--- src/rtl/match_alu_pipe.sv ---
// match_alu_pipe: two-stage pipelined opcode-dispatch ALU with a multiply-accumulate register.
//
// Commands (op, a, b) enter through a valid/ready handshake. Stage 1 registers the command
// and its product. Stage 2 selects the result, updates the accumulator and presents the
// result through a second valid/ready handshake.
//
// Ports:
//   clk        clock, rising edge
//   rst_n      asynchronous active-low reset
//   in_valid   command present
//   in_ready   command accepted when in_valid && in_ready at an edge (combinational)
//   op         opcode
//   a, b       unsigned operands
//   out_valid  result present (registered)
//   out_ready  sink takes the result when out_valid && out_ready at an edge
//   xout       result (registered)
module match_alu_pipe #(
  parameter int unsigned NBITS  = 8,
  parameter int unsigned OPBITS = 8,
  parameter logic [OPBITS-1:0] OP_INC   = OPBITS'(17),
  parameter logic [OPBITS-1:0] OP_ADD   = OPBITS'(21),
  parameter logic [OPBITS-1:0] OP_SUB   = OPBITS'(34),
  parameter logic [OPBITS-1:0] OP_MAC   = OPBITS'(51),
  parameter logic [OPBITS-1:0] OP_RDCLR = OPBITS'(68)
) (
  input  logic              clk,
  input  logic              rst_n,
  input  logic              in_valid,
  output logic              in_ready,
  input  logic [OPBITS-1:0] op,
  input  logic [NBITS-1:0]  a,
  input  logic [NBITS-1:0]  b,
  output logic              out_valid,
  input  logic              out_ready,
  output logic [NBITS-1:0]  xout
);

  // Whole pipeline advances together; it only holds while a result waits for the sink.
  logic en;

  // Stage 1 registers
  logic              v1_q;
  logic [OPBITS-1:0] op1_q;
  logic [NBITS-1:0]  a1_q;
  logic [NBITS-1:0]  b1_q;
  logic [NBITS-1:0]  p1_q;

  // Stage 2 / architectural state
  logic             out_valid_q;
  logic [NBITS-1:0] xout_q;
  logic [NBITS-1:0] acc_q;
  logic [NBITS-1:0] acc_d;
  logic [NBITS-1:0] res;
  logic [NBITS-1:0] prod_lo;

  assign en       = !out_valid_q || out_ready;
  assign in_ready = en;

  // Every consumer of the product uses it modulo 2^NBITS, so only the low half of the
  // full 2*NBITS product is formed and kept.
  assign prod_lo = a * b;

  always_ff @(posedge clk or negedge rst_n) begin
    if (!rst_n) begin
      v1_q  <= 1'b0;
      op1_q <= '0;
      a1_q  <= '0;
      b1_q  <= '0;
      p1_q  <= '0;
    end else if (en) begin
      v1_q  <= in_valid;
      op1_q <= op;
      a1_q  <= a;
      b1_q  <= b;
      p1_q  <= prod_lo;
    end
  end

  // Result select and accumulator update share this stage, so a MAC always sees the
  // accumulator left by the command directly ahead of it.
  always_comb begin
    res   = p1_q;
    acc_d = acc_q;
    case (op1_q)
      OP_INC:   res = a1_q + NBITS'(1);
      OP_ADD:   res = a1_q + b1_q;
      OP_SUB:   res = a1_q - b1_q;
      OP_MAC: begin
        res   = acc_q + p1_q;
        acc_d = acc_q + p1_q;
      end
      OP_RDCLR: begin
        res   = acc_q;
        acc_d = '0;
      end
      default:  res = p1_q;
    endcase
  end

  always_ff @(posedge clk or negedge rst_n) begin
    if (!rst_n) begin
      out_valid_q <= 1'b0;
      xout_q      <= '0;
      acc_q       <= '0;
    end else if (en) begin
      out_valid_q <= v1_q;
      if (v1_q) begin
        xout_q <= res;
        acc_q  <= acc_d;
      end
    end
  end

  assign out_valid = out_valid_q;
  assign xout      = xout_q;

endmodule

--- config.mk ---
export PLATFORM = asap7
export DESIGN_NAME = match_alu_pipe
export DESIGN_NICKNAME = d
export VERILOG_FILES = /design/src/rtl/match_alu_pipe.sv
export SDC_FILE = /design/constraint.sdc
export NUM_CORES = 1
export LEC_CHECK = 0
export BUFFER_PORTS_ARGS = -buffer_cell BUFx2_ASAP7_75t_R
export CORE_UTILIZATION = 45
export CORNER = TC
export DETAILED_ROUTE_END_ITERATION = 16
export SLEW_MARGIN = 5
export SYNTH_ARGS = -nofsm -noshare
export SYNTH_HDL_FRONTEND = slang
export SYNTH_SLANG_ARGS = --single-unit
--- constraint.sdc ---
# times in ps, capacitances in fF
create_clock -name clk -period 580 [get_ports clk]
set_input_delay 58 -clock clk [delete_from_list [all_inputs] [get_ports clk]]
set_output_delay 58 -clock clk [all_outputs]
set_load 2 [all_outputs]
After elaboration in Yosys (flattened, before gate mapping)
Index checks and enable logic that the tools add are counted.
{"block": "word_totals", "register_bits": 50, "inputBits": 28, "output_inout_bits": 10, "elab_cells": 25}
{"block": "op_classes", "addsub": 4, "multipliers": 1, "n_eq_ne": 5, "n_mux": 2, "reduce_logical": 5}
{"operator": "8-bit one-hot mux with 5 select lines", "count": 1}
{"operator": "8-bit adder", "count": 2}
{"operator": "8-bit by 5-bit equality test with 1-bit output, second input constant", "count": 2}
{"operator": "8-bit by 6-bit equality test with 1-bit output, second input constant", "count": 2}
{"operator": "8-bit one-hot mux with 2 select lines", "count": 1}
{"operator": "8-bit by 1-bit adder with 8-bit output, second input constant", "count": 1}
{"operator": "8-bit by 7-bit equality test with 1-bit output, second input constant", "count": 1}
{"operator": "8-bit by 8-bit multiplier with 8-bit output", "count": 1}
{"operator": "8-bit subtractor", "count": 1}
{"operator": "3-bit AND reduction", "count": 1}
{"operator": "2-bit AND reduction", "count": 1}
{"operator": "2-bit nonzero test", "count": 1}
{"operator": "1-bit zero test", "count": 1}
{"operator": "1-bit logical OR", "count": 1}

Depth between registers and ports, before layout
{"block": "depth", "depth_word": 3, "depth_mapped": 19, "ltp_nobuf": 18}

Worst setup path after synthesis
OpenSTA, ideal clock, no wires.
{"block": "synth_path", "path_kind": "input to register", "from": "input port a[1]", "to": "register p1_q[7]", "setup_ps": 19.4, "t_arrival_ps": 530.8, "t_required_ps": 560.6, "path_slack_ps": 29.8, "path_stages": 14, "path_cell_list": "BUFx2 AND2x2 AND3x1 FAx1 XOR2x2 FAx1 INVx1 FAx1 MAJx2 MAJx2 XNOR2x2 XNOR2x2 XNOR2x2 AO21x1"}
{"block": "synth_via", "elab_chain_cells": 1}
{"item": "start, declared", "line": "31", "text": "input logic [NBITS-1:0] a,"}
{"item": "8-bit by 8-bit multiplier with 8-bit output", "line": "61", "text": "assign prod_lo = a * b;"}
{"item": "end signal, assigned", "line": "75", "text": "p1_q <= prod_lo;"}
{"item": "end, declared", "line": "46", "text": "logic [NBITS-1:0] p1_q;"}
No other way between the ends.
A chain may end at the register's enable or synchronous reset.

Final worst setup path
{"block": "layout_path", "from": "register p1_q[0]", "to": "register xout_q[7], in the netlist xout[7]"}
{"block": "layout_via", "elab_chain_cells": 2}
{"item": "8-bit adder", "line": "89", "text": "res = acc_q + p1_q;"}
{"item": "8-bit one-hot mux with 5 select lines", "line": "84", "text": "case (op1_q)"}
{"item": "end signal, assigned", "line": "108", "text": "xout_q <= res;"}
{"item": "end, declared", "line": "50", "text": "logic [NBITS-1:0] xout_q;"}
No other way between the ends.

==> flow_summary_export.csv <==
group,metric,value,unit
run_status,status,"finished clean",
setup_path,worstPathRequired,628,ps
timing,tightest_slew,245.1,ps
clocking,cts_tree,"built",
route,dr_wl_m3,615,um
setup_path,cp.arrival,610,ps
layout,nFillCells,747,
clocking,cts-resized-gates,0,
route,via_per_inst,6.770,
floorplanning,die_w,13.77,um
power,leakagePower,49.38,nW
timing,fin_setup_tns,0,ps
floorplanning,fp.dieH,13.77,um
synth,synth_warnings,1,
synth,yosys-top-cells-count,"AND2x2, AO21x1, DFFASRHQNx1",
synth,synth-async-reset-ratio,100.0,%
floorplanning,fp.dieArea,189.6,um2
clocking,h-tree-depth,2,
timing,final.min_clock_period,562.6,ps
layout,drive_above_1_share,38.04,%
synth,synth_top_cell_by_area,"DFFASRHQNx1",
setup_path,startpoint_type,"flip-flop",
clocking,cts_hold_buf,0,
floorplanning,design.core.area,136.0,um2
power,ir_worst_vdd,1692,uV
grt,grt_pass1_vias,4009,
layout,layout.nets,597,
timing,max-slew-margin-rel,23.41,%
synth,ys_seq_elements,50,
clocking,clock_latency,63,ps
route,m4RoutedLength,93,um
floorplanning,rows,43,
timing,fin_crit_sh,96.99,%
synth,netlist_area,62.34,um2
floorplanning,initial_utilization,45.83,%
synth,synthTopCellsByArea,"DFFASRHQNx1, XNOR2x2, AND2x2",
clocking,cts-root-buf,"BUFx4",
route,wirelength,1261,um
min_path,hold_start,"op[1]",
placement,post-place-cells,630,
route,dr.pass1.iters,4,
clocking,cts.sinks,50,
placement,place_congestion,0.5859,
synth,synth.most_common_cell,"AND2x2",
layout,diodes,0,
power,power_density,5971,nW/um2
setup_path,critical_path_class,"flip-flop to flip-flop",
route,drt_iter0_drc,78,
floorplanning,ios,38,
setup_path,r2r-start,"p1_q[0]$_DFFE_PN0P_",
setup_path,crit_fanout,5,
route,top_layer_used,"M5",
grt,track_usage,8.310,%
route,wl_per_cell,1.976,um
synth,ys_dominant_reg_cell,"DFFASRHQNx1",
synth,yosysSeqAreaShare,30.40,%
timing,setup_violations,0,
placement,dp_hpwl,1014,um
setup_path,crit_path_end_kind,"flip-flop",
clocking,clockBufferDepth,2,
synth,syn_inst,473,
timing,slew_violations,0,
clocking,cts_setup_buffers,0,
grt,grt_max_degree,51,
job,drv_cap,0,
clocking,cts_made_buffers,5,
grt,grt.overflow.total,0,
timing,clock-skew-final,4.487,ps
layout,area_delta_synth_final,11.88,%
route,drc,0,
setup_path,crit_start,"p1_q[0]$_DFFE_PN0P_",
layout,finish.cell_count_without_fillers,638,
route,ant_nets,0,
min_path,hp-class,"primary input to flip-flop",
placement,numPortBuffers,37,
synth,synth_top_cell_area_share,30.40,%
timing,rsz0062_at_grt,"no",
timing,final-hold-violation-count,0,
route,wl_m2,530,um
timing,max_freq,1.778,GHz
route,via_count,4319,
synth,yosysUniqueCellTypes,43,
synth,syn_area_per_cell,0.1318,um2
clocking,clk_pin_slew,32,ps
grt,grt_pass1_wl,2009,um
registers in the layout, indices dropped and copies added, names as in the netlist:
name and count:
op1_q 8, xout 8, a1_q 8, b1_q 8
v1_q 1, acc_q 8, p1_q 8, out_valid 1
worst max-delay path: stages (launching register included):
cell	delay, ps
DFFASRHQNx1	78
OR2x2	35
MAJx2	29
MAJx2	28
INVx1	12
FAx1	18
INVx1	18
FAx1	19
INVx1	17
FAx1	26
FAx1	34
XNOR2x2	45
OR5x1	50
AO21x1	22
OA211x2	42
INVx1	11
OR2x2	19
AO21x1	15
AND3x2	26
logic make-up after synthesis:
| kind of cell | synth area share, % |
|---|---|
| AO/OA/AOI/OAI | 20.39 |
| XOR/XNOR | 11.09 |
| adder cells (fa/ha/maj) | 7.367 |
| buffers and inverters | 6.688 |
| flip-flops | 30.40 |
| other | 0.07016 |
| AND/OR/NAND/NOR | 23.99 |
per-layer routing:
metal / vias to the layer above / track usage [%]
M7: - / 0
M5: 0 / 1.902
M4: 20 / 2.216
M1: 1641 / -
M2: 2442 / 20.30
M3: 216 / 16.19
M6: 0 / 0
stage by stage:
step	worst slack, ps	power [mW]	utilization, %	hold WS, ps	cell area, um2
after floorplan	29.83	0.3271	-	36.84	64.49
after global placement	21.36	0.3587	50.35	57.09	68.50
after detailed placement	10.91	0.3605	50.35	58.14	68.50
after CTS	15.91	0.4187	51.27	8.041	69.75
after global routing	2.203	0.4330	51.27	5.417	69.75
final	17.43	0.4165	51.27	9.724	69.75
final cells by class:
class                           instances  area [um2]  area share, %
Sequential cell                        50       18.95          27.17
Clock buffer                            5      0.5103         0.7316
Clock inverter                          3      0.7436          1.066
Tap cell                               86       2.508          3.595
Multi-Input combinational cell        349       39.18          56.17
Inverter                               49       2.187          3.135
Tie cell                               50       2.187          3.135
Timing Repair Buffer                   46       3.485          4.996
final timing paths:
path	cells after the start	slack, ps	to
setup / recovery	18	17	xout[7]$_DFFE_PN0P_
hold / removal	2	10	op1_q[1]$_DFFE_PN0P_
setup reg to reg	18	17	xout[7]$_DFFE_PN0P_
hold reg to reg	1	56	xout[2]$_DFFE_PN0P_
max in group asynchronous	1	490	b1_q[3]$_DFFE_PN0P_
min in group asynchronous	1	34	xout[0]$_DFFE_PN0P_
layout by cell type, fill, tap and decap left out, types with 4 or more instances in the layout:
cell         instances
BUFx2               37
AOI21x1             13
OAI22x1              4
AND4x1              10
TIEHIx1             50
OAI21x1              6
BUFx3                9
XOR2x2              11
NAND2x1             24
AND2x2              55
DFFASRHQNx1         50
BUFx4                5
FAx1                18
NOR2x1              30
OR3x1                9
MAJx2                7
XNOR2x2             31
OR2x2               10
OA211x2              7
INVx1               46
AND3x1              12
OA21x2              19
AO21x1              52
report_power, final:
group          total [mW]  switching [mW]  internal (mW)
clock              0.0594          0.0399         0.0195
sequential          0.153          0.0275          0.125
combinational       0.205          0.0995          0.105
Note: power is estimated with default switching activity, not from simulation.
